`src/rtl/uart_tx_arbiter_if.sv`:
```
// Requester-side byte handshake for uart_tx_arbiter.
// Lane i occupies req_byte[8i+7:8i]. Requesters drive through the master
// modport; the arbiter answers through the slave modport.
interface uart_tx_arbiter_if #(
    parameter int NUM_REQ = 2
);
    logic [NUM_REQ-1:0]   req_valid;
    logic [8*NUM_REQ-1:0] req_byte;
    logic [NUM_REQ-1:0]   req_last;
    logic [NUM_REQ-1:0]   req_ready;

    modport master (output req_valid, output req_byte, output req_last, input req_ready);
    modport slave  (input req_valid, input req_byte, input req_last, output req_ready);
endinterface

```
`src/rtl/uart_tx_arbiter.sv`:
```
// Round-robin arbiter sharing one simple_uart transmitter among NUM_REQ (2..4)
// byte sources. One byte is accepted per grant, strobed into the UART for a
// single cycle, and held on uart_tx_byte until the next acceptance.
// Optional feature: define UART_ARB_LOCK_EN to keep multi-byte messages
// contiguous; the arbiter then stays on a lane until it sends req_last=1.
module uart_tx_arbiter #(
    parameter int NUM_REQ = 2
) (
    input  logic               clock_12mhz,
    input  logic               reset,
    uart_tx_arbiter_if.slave   req,
    output logic               uart_transmit,
    output logic [7:0]         uart_tx_byte,
    input  logic               uart_is_transmitting,
    output logic [1:0]         grant_id,
    output logic               busy,
    output logic               start_timeout
);
    typedef enum logic [1:0] {IDLE, ISSUE, WAIT_START, WAIT_DONE} state_t;

    state_t             state_q, state_d;
    logic [1:0]         ptr_q, ptr_d;
    logic [1:0]         grant_q, grant_d;
    logic [1:0]         to_cnt_q, to_cnt_d;
    logic [7:0]         byte_q, byte_d;
    logic               transmit_q, transmit_d;
    logic               busy_q, busy_d;
    logic               timeout_q, timeout_d;

    logic [NUM_REQ-1:0] eligible;
    logic [NUM_REQ-1:0] ready;
    logic               found;
    logic [1:0]         winner;
    logic [7:0]         sel_byte;
    logic               sel_last;
    logic               accept;

`ifdef UART_ARB_LOCK_EN
    logic lock_q, lock_d;

    // While locked, only the lane that owns the message (ptr) may win
    always_comb begin
        eligible = req.req_valid;
        if (lock_q) eligible = req.req_valid & (NUM_REQ'(1) << ptr_q);
    end
`else
    logic unused_last;
    assign unused_last = ^req.req_last;
    assign eligible    = req.req_valid;
`endif

    // Pick the eligible lane closest after ptr (distance 0 means ptr+1)
    always_comb begin
        int best_d;
        int d;
        found    = 1'b0;
        winner   = ptr_q;
        best_d   = NUM_REQ;
        sel_byte = 8'h00;
        sel_last = 1'b0;
        for (int i = 0; i < NUM_REQ; i++) begin
            d = i - int'(ptr_q) - 1;
            if (d < 0) d = d + NUM_REQ;
            if (eligible[i] && d < best_d) begin
                best_d = d;
                winner = 2'(i);
                found  = 1'b1;
            end
        end
        for (int i = 0; i < NUM_REQ; i++) begin
            if (winner == 2'(i)) begin
                sel_byte = req.req_byte[8*i +: 8];
                sel_last = req.req_last[i];
            end
        end
    end

    // One-hot ready for the winner, only in IDLE and never while in reset
    always_comb begin
        for (int i = 0; i < NUM_REQ; i++)
            ready[i] = found && (state_q == IDLE) && !reset && (winner == 2'(i));
    end

    assign req.req_ready = ready;
    assign accept        = |ready;

    // Next-state and registered-output computation
    always_comb begin
        state_d    = state_q;
        ptr_d      = ptr_q;
        grant_d    = grant_q;
        to_cnt_d   = to_cnt_q;
        byte_d     = byte_q;
        transmit_d = 1'b0;
        timeout_d  = 1'b0;
`ifdef UART_ARB_LOCK_EN
        lock_d     = lock_q;
`endif
        case (state_q)
            IDLE: begin
                if (accept) begin
                    byte_d     = sel_byte;
                    grant_d    = winner;
                    ptr_d      = winner;
                    transmit_d = 1'b1;
                    state_d    = ISSUE;
`ifdef UART_ARB_LOCK_EN
                    lock_d     = !sel_last;
`endif
                end
            end
            ISSUE: begin
                to_cnt_d = 2'd0;
                state_d  = WAIT_START;
            end
            WAIT_START: begin
                if (uart_is_transmitting) begin
                    state_d = WAIT_DONE;
                end else if (to_cnt_q == 2'd3) begin
                    // UART never picked up the strobe: drop the byte
                    timeout_d = 1'b1;
                    state_d   = IDLE;
                end else begin
                    to_cnt_d = to_cnt_q + 2'd1;
                end
            end
            WAIT_DONE: begin
                if (!uart_is_transmitting) state_d = IDLE;
            end
            default: state_d = IDLE;
        endcase
        busy_d = (state_d != IDLE);
    end

    // FSM and registered outputs
    always_ff @(posedge clock_12mhz) begin
        if (reset) begin
            state_q    <= IDLE;
            ptr_q      <= 2'(NUM_REQ - 1);
            grant_q    <= 2'd0;
            to_cnt_q   <= 2'd0;
            byte_q     <= 8'h00;
            transmit_q <= 1'b0;
            busy_q     <= 1'b0;
            timeout_q  <= 1'b0;
`ifdef UART_ARB_LOCK_EN
            lock_q     <= 1'b0;
`endif
        end else begin
            state_q    <= state_d;
            ptr_q      <= ptr_d;
            grant_q    <= grant_d;
            to_cnt_q   <= to_cnt_d;
            byte_q     <= byte_d;
            transmit_q <= transmit_d;
            busy_q     <= busy_d;
            timeout_q  <= timeout_d;
`ifdef UART_ARB_LOCK_EN
            lock_q     <= lock_d;
`endif
        end
    end

    assign uart_transmit = transmit_q;
    assign uart_tx_byte  = byte_q;
    assign grant_id      = grant_q;
    assign busy          = busy_q;
    assign start_timeout = timeout_q;
endmodule

```
`src/flat_wrapper.sv`:
```
// flat-port wrapper written by rule: the top's interface ports become plain ports
module uart_tx_arbiter_flat 
#(
    parameter int NUM_REQ = 2
)
  (clock_12mhz, reset, uart_transmit, uart_tx_byte, uart_is_transmitting, grant_id, busy, start_timeout, req_req_valid, req_req_byte, req_req_last, req_req_ready);
  uart_tx_arbiter_if #(.NUM_REQ(NUM_REQ)) req_i ();
  input  logic clock_12mhz;
  input  logic reset;
  output logic uart_transmit;
  output logic [7:0] uart_tx_byte;
  input  logic uart_is_transmitting;
  output logic [1:0] grant_id;
  output logic busy;
  output logic start_timeout;
  input wire logic [$bits(req_i.req_valid)-1:0] req_req_valid;
  input wire logic [$bits(req_i.req_byte)-1:0] req_req_byte;
  input wire logic [$bits(req_i.req_last)-1:0] req_req_last;
  output wire logic [$bits(req_i.req_ready)-1:0] req_req_ready;
  assign req_i.req_valid = req_req_valid;
  assign req_i.req_byte = req_req_byte;
  assign req_i.req_last = req_req_last;
  assign req_req_ready = req_i.req_ready;
  uart_tx_arbiter #(.NUM_REQ(NUM_REQ)) u_core (.clock_12mhz(clock_12mhz), .reset(reset), .req(req_i), .uart_transmit(uart_transmit), .uart_tx_byte(uart_tx_byte), .uart_is_transmitting(uart_is_transmitting), .grant_id(grant_id), .busy(busy), .start_timeout(start_timeout));
endmodule
```
`config.mk`:
```
export PLATFORM = asap7
export DESIGN_NAME = uart_tx_arbiter_flat
export DESIGN_NICKNAME = d
export VERILOG_FILES = /design/src/rtl/uart_tx_arbiter_if.sv /design/src/rtl/uart_tx_arbiter.sv /design/src/flat_wrapper.sv
export SDC_FILE = /design/constraint.sdc
export NUM_CORES = 1
export LEC_CHECK = 0
export ABC_AREA = 1
export BUFFER_PORTS_ARGS = -buffer_cell BUFx4_ASAP7_75t_R
export CAP_MARGIN = 20
export CELL_PAD_IN_SITES_DETAIL_PLACEMENT = 0
export CELL_PAD_IN_SITES_GLOBAL_PLACEMENT = 2
export CORE_ASPECT_RATIO = 0.75
export CORE_MARGIN = 1.2
export CORE_UTILIZATION = 30
export CORNER = TC
export DETAILED_ROUTE_END_ITERATION = 6
export PLACE_DENSITY_LB_ADDON = 0.05
export SYNTH_ARGS = -nofsm -noshare
export SYNTH_HDL_FRONTEND = slang
export SYNTH_SLANG_ARGS = --single-unit
export TNS_END_PERCENT = 5
```
`constraint.sdc`:
```
# times in ps, capacitances in fF
create_clock -name clock_12mhz -period 225 [get_ports clock_12mhz]
set_clock_uncertainty 5 [all_clocks]
set_input_delay 33.75 -clock clock_12mhz [delete_from_list [all_inputs] [get_ports clock_12mhz]]
set_output_delay 33.75 -clock clock_12mhz [all_outputs]
set_load 1 [all_outputs]
```
==> results.yml, run 1 <==
status:
  outcome: "finished with violations"
  violations: "setup timing"
clock_network:
  ctsRootBufferMaster: "BUFx2"
  clk_pin_slew_ps: 30
  cts_num_sinks: 18
  clock_latency_ps: 45
  cts_buffers: 3
  clk_path_buf_depth: 2
  h-tree-depth: 1
  hold_buffers: 0
  cts_tree: "done"
pwr:
  p_sw_mw: 0.08280
  sw_frac_of_total: 0.3188
  seqPwrFrac: 0.443
  power_frac_comb: 0.394
  clkPwrFrac: 0.163
  internal-power_mw: 0.1769
  power_mw: 0.2597
  leakage_nw: 19.90
  ir_drop_v: 0.003823
  powerDensity_nw_per_um2: 12370
synth:
  synthTopCellsByArea: "DFFHQNx1 36%, AOI21x1 20%, NAND2x1 8.5%"
  synthesis.area_um2: 14.42
  syn_avg_cell_area_um2: 0.1192
  synth.largest_area_cell: "DFFHQNx1"
  synth_compound_area_frac: 0.2558
  synth_xor_xnor_area_share: 0
  yosysSeqAreaShare: 0.3640
  synth_comb_area_leader: "simple AND/OR/NAND/NOR gates"
  synthTopCellsByCount: "25 x AOI21x1, 22 x INVx1, 18 x DFFHQNx1, 14 x NAND2x1, 9 x NOR2x1"
  synth-simple-area-share: 0.2831
  ys_async_sr_fraction: 0
  synth_fa_ha_area_frac: 0
  synth_most_common_cell: "AOI21x1"
  yosys_most_used_dff: "DFFHQNx1"
  synthCells: 121
  synth-seq-cells: 18
  synthesis.nets: 144
  ys_types: 18
  synth_top_area_frac: 0.3640
  synth_warnings: 1
timing:
  setup-violations-final: 5
  finalMaxSlewViolations: 0
  setup_ws_ps: -21.49
  fmax_ghz: 4.057
  min_period_ps: 246.5
  slew_headroom: 0.8776
  finalHoldViolCount: 0
  setup_tns_ps: -56.63
  worst_pin_slew_ps: 39.15
  min_period_over_period: 1.096
  worst_hold_slack_ps: 9.399
  rsz0062_at_grt: "yes"
drt:
  m3_length_um: 122
  wl_um: 308
  vias_per_cell: 5.346
  route.detailed.drc: 0
  drtIter0Drc: 8
  drt_first_pass_iters: 4
  wl_m2_um: 140
  via_count: 1144
  wl_per_cell_um: 1.439
  drt.antenna.violating_nets: 0
  route.m4.wl_um: 26
finish:
  multi_input_area_um2: 7.829
  fill_cells: 249
  fin_cells: 214
  final-seq-area_um2: 5.249
  diodes: 0
  areaGrowthSynthToFinish_pct: 45.60
  drive_above_1_share: 0.3953
  nets: 197
grt:
  grt_use_total: 0.04679
  grt_overflow: 0
  grt_max_degree: 15
  grt_pass1_vias: 1150
  grt_pass1_wl_um: 511
worst_setup_path:
  start_kind: "register"
  required_ps: 186
  crit_fanout: 3
  crit_path_end_kind: "output pin"
  crit_arrival_ps: 208
  path_common_cell: "NAND2x2"
  path_class: "reg -> out"
  critical_path.slowest_cell: "DFFHQNx1"
  crit_chain: "NAND2x2 > NOR2x2 > NAND2x2 > NOR2x1 > BUFx4f"
  max_stage_delay_ps: 67
floorplan:
  row_count: 21
  initial_utilization: 0.3204
  dieArea_um2: 87.44
  boundaryPins: 38
  die_h_um: 8.404
  coreArea_um2: 45.01
  die_w_um: 10.41
placed_design:
  numPortBuffers: 35
  gp_congestion: 0.5052
  dpl.hpwl_um: 244.8
  placed_cells: 203
  pre_cts_ws_ps: 6.531
run:
  maxCapViolCount: 0
hold_path:
  hold_path.class: "in -> reg"
[final cells by class]
| cell class | instances | share of cell area |
|---|---|---|
| Multi-Input combinational cell | 76 | 0.3729 |
| Timing Repair Buffer | 52 | 0.2590 |
| Sequential cell | 18 | 0.2500 |
| Tap cell | 42 | 0.05833 |
| Inverter | 23 | 0.04931 |
| Clock buffer | 3 | 0.01042 |
[per-layer routing]
layer	GRT usage	vias to the layer above	part of all wire
M7	0	-	0
M6	0	0	0
M5	0.02040	0	0.062
M4	0.02590	20	0.084
M3	0.07854	59	0.40
M2	0.1063	582	0.45
M1	-	483	-
[through the flow]
step / instance area (um2) / utilization
6_report: 21.00 / 0.4665
2_1_floorplan: 14.42 / -
3_5_place_dp: 19.80 / 0.4399
3_3_place_gp: 19.80 / 0.4399
5_1_grt: 21.00 / 0.4665
4_1_cts: 20.72 / 0.4603
[critical path, delay by kind of cell (launching register included)]
kind	cells	cell delay, ps
buffers and inverters	1	22
AND/OR/NAND/NOR	4	73
flip-flops	1	67
[final timing paths]
kind                                   startpoint                                  end  slack, ps  depth (start not counted)
setup / recovery     u_core.state_q[0]$_SDFF_PP0_                     req_req_ready[1]        -21                          5
hold / removal                    req_req_byte[3]  u_core.uart_tx_byte[3]$_SDFFE_PP0P_          9                          3
setup reg to reg     u_core.state_q[1]$_SDFF_PP0_      u_core.to_cnt_q[0]$_SDFFE_PP0P_         -7                          8
hold reg to reg   u_core.to_cnt_q[1]$_SDFFE_PP0P_      u_core.to_cnt_q[1]$_SDFFE_PP0P_         51                          1
[flip-flops by register name (all words and copies together) (netlist names)]
signal,flops
u_core.ptr_q,2
u_core.uart_transmit,1
u_core.state_q,2
u_core.uart_tx_byte,8
u_core.grant_id,1
u_core.to_cnt_q,2
u_core.busy,1
u_core.start_timeout,1
[layout by cell type, fill, tap and decap left out, drive strengths merged]
master / Yosys / routed
AND2: 5 / 5
AND3: 8 / 8
AND5: 1 / 1
AO21: 5 / 5
AOI21: 25 / 25
BUF: 4 / 55
DFFHQN: 18 / 18
INV: 23 / 23
NAND2: 17 / 17
NOR2: 11 / 11
OA21: 1 / 1
OAI21: 2 / 2
OR3: 1 / 1
[cells by family after synthesis]
family                 count (synthesis)
AOI/OAI and AO/OA                     33
buffers and inverters                 27
DFF                                   18
and+or+nand+nor                       43
[power by group through the flow]
stage | logic [mW] | clock network (mW) | registers (mW)
3_5_place_dp | 0.0930 | 0 | 0.120
3_3_place_gp | 0.0927 | 0 | 0.120
2_1_floorplan | 0.0577 | 0 | 0.119
4_1_cts | 0.101 | 0.0442 | 0.115
5_1_grt | 0.108 | 0.0465 | 0.116
6_report | 0.102 | 0.0424 | 0.115
[what timing repair did]
action	CTS	global route
setup endpoints to repair	2	11
pin swaps	4	4
resized for setup	3	4
gates cloned	0	0
setup buffers	7	1
Note: power is estimated with default switching activity, not from simulation.
==> run 2: changes to the inputs <==
--- a/config.mk
+++ b/config.mk
@@ -17,4 +17,5 @@
 export DETAILED_ROUTE_END_ITERATION = 6
 export PLACE_DENSITY_LB_ADDON = 0.05
+export SKIP_CTS_REPAIR_TIMING = 1
 export SYNTH_ARGS = -nofsm -noshare
 export SYNTH_HDL_FRONTEND = slang
==> constraint.sdc (replaced) <==
# times in ps, capacitances in fF
create_clock -name clock_12mhz -period 225 [get_ports clock_12mhz]
set_clock_uncertainty 5 [all_clocks]
set_input_delay 11.25 -clock clock_12mhz [delete_from_list [all_inputs] [get_ports clock_12mhz]]
set_output_delay 11.25 -clock clock_12mhz [all_outputs]
set_load 1 [all_outputs]
==> run 2 against run 1 <==
Against the previous run: the flow still finishes with violations (setup timing); core utilization is 2.1 points higher; fmax is 5.6% higher; clock power is 24% higher; critical path depth stayed put; register-to-register slack better by 18 ps; routed wire length is 1.6% higher; via count is 4.5% higher; sequential share of layout area is 1.1 points lower; global-route usage is 0.24 points lower; largest power group unchanged; non-clock buffer count is 15 higher.
==> results.yml, run 2 (same netlist as run 1, synthesis figures left out) <==
status:
  outcome: "finished with violations"
  violations: "setup timing"
timing:
  setup-violations-final: 2
  finalMaxSlewViolations: 0
  min_period_ps: 233.5
  finalHoldViolCount: 0
  worst_hold_slack_ps: 1.193
  min_period_over_period: 1.038
  fmax_ghz: 4.282
  setup_tns_ps: -16.45
  setup_ws_ps: -8.521
  worst_pin_slew_ps: 64.98
  slew_headroom: 0.7969
  rsz0062_at_grt: "yes"
clock_network:
  clk_pin_slew_ps: 35
  cts_buffers: 3
  ctsRootBufferMaster: "BUFx2"
  clk_path_buf_depth: 2
  clock_latency_ps: 46
  h-tree-depth: 1
  cts_tree: "done"
  cts_num_sinks: 18
worst_setup_path:
  r2r-end: "u_core.to_cnt_q[0]$_SDFFE_PP0P_"
  r2r_slack_ps: 11
  start_kind: "register"
  crit_path_end_kind: "output pin"
  path_class: "reg -> out"
  crit_fanout: 4
  r2r-start: "u_core.state_q[1]$_SDFF_PP0_"
  required_ps: 209
  reg2regPathDepth: 6
  crit_arrival_ps: 217
drt:
  wl_per_cell_um: 1.361
  wl_um: 313
  wl_m2_um: 144
  drt_first_pass_iters: 2
  vias_per_cell: 5.200
  drt.antenna.violating_nets: 0
  via_count: 1196
  route.m4.wl_um: 24
  route.detailed.drc: 0
  drtIter0Drc: 8
  m3_length_um: 129
pwr:
  internal-power_mw: 0.1847
  p_sw_mw: 0.08484
  clkPwrFrac: 0.195
  sw_frac_of_total: 0.3147
  leakage_nw: 20.24
  power_mw: 0.2696
  powerDensity_nw_per_um2: 12290
  seqPwrFrac: 0.429
  power_frac_comb: 0.376
  ir_drop_v: 0.004535
hold_path:
  hold_start: "reset"
  hold_path.class: "in -> reg"
  holdPathEnd: "u_core.to_cnt_q[1]$_SDFFE_PP0P_"
  holdPathStages: 4
floorplan:
  initial_utilization: 0.3204
  die_w_um: 10.41
  boundaryPins: 38
  dieArea_um2: 87.44
  coreArea_um2: 45.01
  die_h_um: 8.404
  row_count: 21
grt:
  grt_use_total: 0.04436
  grt_max_degree: 12
  grt_pass1_wl_um: 484
  grt_overflow: 0
  grt_pass1_vias: 1111
finish:
  diodes: 0
  nets: 212
  layout_common_cells: "33 x BUFx4, 25 x AOI21x1, 22 x INVx1, 22 x BUFx2, 18 x DFFHQNx1"
  areaGrowthSynthToFinish_pct: 52.07
  largest_reg_flops: 8
  drive_above_1_share: 0.4415
  fin_area_um2: 21.93
  final_common_cell: "BUFx4"
placed_design:
  numPortBuffers: 35
  gp_congestion: 0.5011
  dpl.hpwl_um: 242
  place_area_um2: 19.57
run:
  maxCapViolCount: 0
run 2: worst max path at each step:
stage                                 start  cells after the start                             endpoint  slack, ps
3_3_place_gp   u_core.state_q[0]$_SDFF_PP0_                      5                     req_req_ready[0]         13
4_1_cts        u_core.state_q[0]$_SDFF_PP0_                      5                     req_req_ready[0]        -45
5_1_grt        u_core.state_q[1]$_SDFF_PP0_                      5                     req_req_ready[0]        -20
6_report       u_core.state_q[1]$_SDFF_PP0_                      5                     req_req_ready[0]         -9
3_5_place_dp   u_core.ptr_q[0]$_SDFFE_PP1P_                      5                     req_req_ready[0]         14
2_1_floorplan  u_core.state_q[1]$_SDFF_PP0_                      6  u_core.uart_tx_byte[3]$_SDFFE_PP0P_          8
run 2: worst max-delay path: stages, from the launching register on:
cell and delay, ps:
DFFHQNx1 71, NAND2x2 23, NOR2x2 15, NAND2x2 18, NOR2x2 21, BUFx6f 21
run 2: power groups by stage:
stage / logic (mW) / clock network [mW] / registers, mW
after detailed placement: 0.0912 / 0 / 0.120
final: 0.101 / 0.0526 / 0.116
after global routing: 0.107 / 0.0568 / 0.116
after CTS: 0.0915 / 0.0547 / 0.116
after global placement: 0.0911 / 0 / 0.120
after floorplan: 0.0577 / 0 / 0.119
run 2: final cells by class:
cell class,count,area (um2)
inverters,23,1.021
flip-flops and latches,18,5.249
fillers,268,23.08
multi-input cells,76,7.771
repair buffers,67,6.328
clock buffers,4,0.3353
well taps,42,1.225
run 2: layer usage:
metal	vias up	GRT usage	part of all wire
M5	0	0.01642	0.045
M7	-	0	0
M1	514	-	-
M2	608	0.1020	0.46
M3	56	0.07559	0.41
M4	18	0.02453	0.077
M6	0	0	0
run 2: per-stage QoR:
stage,cells,setup slack [ps],util
3_3_place_gp,201,13.26,0.4347
5_1_grt,230,-20.19,0.4872
6_report,230,-8.521,0.4872
4_1_cts,205,-45.30,0.4422
2_1_floorplan,121,8.490,-
3_5_place_dp,201,14.16,0.4347
==> run 3: changes to the inputs <==
Settings changed: RECOVER_POWER from default to 50.
Clock period 225 ps to 260 ps, I/O delays scaled along.
==> run 3 against run 2 <==
Against the previous run: the run now ends clean; via count shrank 7.4%; largest cell class unchanged; setup slack gained 23 ps; clock-buffer cell count shrank 1; first-iteration DRC count grew to 2.9 times the previous value; routed wire length shrank 2.2%.
==> results.yml, run 3 (same netlist as run 1, synthesis figures left out) <==
timing:
  fmax_ghz: 4.071
  setup-violations-final: 0
  rsz0062_at_grt: "no"
  worst_pin_slew_ps: 91.99
  min_period_ps: 245.7
  slew_headroom: 0.7125
  min_period_over_period: 0.9448
  finalHoldViolCount: 0
  finalMaxSlewViolations: 0
  setup_tns_ps: 0
pwr:
  p_sw_mw: 0.06940
  power_frac_comb: 0.366
  sw_frac_of_total: 0.3213
  ir_drop_v: 0.002852
  seqPwrFrac: 0.466
  clkPwrFrac: 0.168
  powerDensity_nw_per_um2: 10550
  internal-power_mw: 0.1466
  leakage_nw: 18.38
finish:
  diodes: 0
  drive_above_1_share: 0.3988
  areaGrowthSynthToFinish_pct: 41.96
  fin_area_um2: 20.47
  nets: 198
  fin_util: 0.4548
  layout_common_cells: "35 x BUFx4, 25 x AOI21x1, 22 x INVx1, 17 x DFFHQNx1, 15 x BUFx2"
  final_common_cell: "BUFx4"
  largest_reg_flops: 8
worst_setup_path:
  startpoint: "u_core.state_q[1]$_SDFF_PP0_"
  required_ps: 242
  r2r_slack_ps: 18
  start_kind: "register"
  crit_fanout: 5
  crit_path_end_kind: "output pin"
  path_class: "reg -> out"
  r2r-end: "u_core.uart_tx_byte[7]$_SDFFE_PP0P_"
  crit_arrival_ps: 228
  reg2regPathDepth: 6
  r2r-start: "u_core.ptr_q[0]$_SDFFE_PP1P_"
floorplan:
  die_h_um: 8.404
  boundaryPins: 38
  row_count: 21
  die_w_um: 10.41
  initial_utilization: 0.3204
  coreArea_um2: 45.01
  dieArea_um2: 87.44
grt:
  grt_use_total: 0.04548
  grt_pass1_wl_um: 503
  grt_max_degree: 12
  grt_overflow: 0
  grt_pass1_vias: 1098
drt:
  drt.antenna.violating_nets: 0
  vias_per_cell: 5.149
  wl_um: 306
  via_count: 1107
  m3_length_um: 117
  route.detailed.drc: 0
  wl_m2_um: 142
  wl_per_cell_um: 1.423
  drt_first_pass_iters: 2
  route.m4.wl_um: 29
  drtIter0Drc: 23
hold_path:
  holdPathEnd: "u_core.start_timeout$_SDFF_PP0_"
  hold_path.class: "in -> reg"
  holdPathStages: 3
  hold_start: "uart_is_transmitting"
clock_network:
  clk_path_buf_depth: 2
  clock_latency_ps: 45
  cts_tree: "done"
  ctsRootBufferMaster: "BUFx2"
  clk_pin_slew_ps: 31
  cts_buffers: 3
  cts_num_sinks: 18
  h-tree-depth: 1
status:
  outcome: "finished clean"
placed_design:
  gp_congestion: 0.4893
  dpl.hpwl_um: 243.2
  numPortBuffers: 35
  place_area_um2: 19.10
run:
  maxCapViolCount: 0
==> run 3: changes by cell type in the layout (fill, tap and decap cells not counted) <==
cell,before,now
DFFHQNx2,0,1
BUFx3,10,6
DFFHQNx1,18,17
BUFx2,22,15
BUFx4,33,35
BUFx4f,2,0
BUFx6f,4,0
==> run 3: power by group through the flow <==
| stage | Clock, mW | Combinational (mW) | Sequential, mW |
|---|---|---|---|
| floorplan | 0 | 0.0500 | 0.103 |
| global placement | 0 | 0.0733 | 0.105 |
| detailed placement | 0 | 0.0736 | 0.105 |
| CTS | 0.0380 | 0.0738 | 0.101 |
| global route | 0.0402 | 0.0838 | 0.101 |
| finish | 0.0362 | 0.0791 | 0.101 |
==> run 3: routing by layer <==
layer | vias to the layer above | track usage | share of wire
M2 | 541 | 0.1051 | 0.46
M6 | 0 | 0 | 0
M3 | 63 | 0.07448 | 0.38
M7 | - | 0 | 0
M4 | 18 | 0.02726 | 0.095
M5 | 0 | 0.01791 | 0.056
M1 | 485 | - | -
==> run 3: area by class of cell <==
cell class	instances	area (um2)
Tap cell	42	1.225
Sequential cell	18	5.263
Timing Repair Buffer	53	4.972
Fill cell	233	24.54
Clock buffer	3	0.2187
Multi-Input combinational cell	76	7.771
Inverter	23	1.021
==> run 3: worst max path at each step <==
stage	slack, ps	end	cells after the start
global route	2	req_req_ready[1]	5
CTS	-25	req_req_ready[0]	5
floorplan	43	u_core.uart_tx_byte[3]$_SDFFE_PP0P_	6
finish	14	req_req_ready[1]	5
global placement	28	u_core.uart_tx_byte[2]$_SDFFE_PP0P_	6
detailed placement	27	u_core.uart_tx_byte[2]$_SDFFE_PP0P_	6
==> run 3: stage by stage <==
stage / cells / power, mW / hold WS (ps) / setup slack (ps)
after floorplan: 121 / 0.1531 / 16.10 / 43.49
after global placement: 197 / 0.1780 / 41.81 / 28.36
after detailed placement: 197 / 0.1783 / 42.20 / 27.42
after CTS: 200 / 0.2130 / -12.69 / -25.28
after global routing: 215 / 0.2253 / 0.2032 / 2.311
final: 215 / 0.2160 / 1.128 / 14.34
==> run 3: critical path, stage by stage (launching register included) <==
cell,delay (ps)
DFFHQNx1,77
NAND2x2,22
NOR2x2,16
NAND2x2,20
NOR2x1,18
BUFx4,29
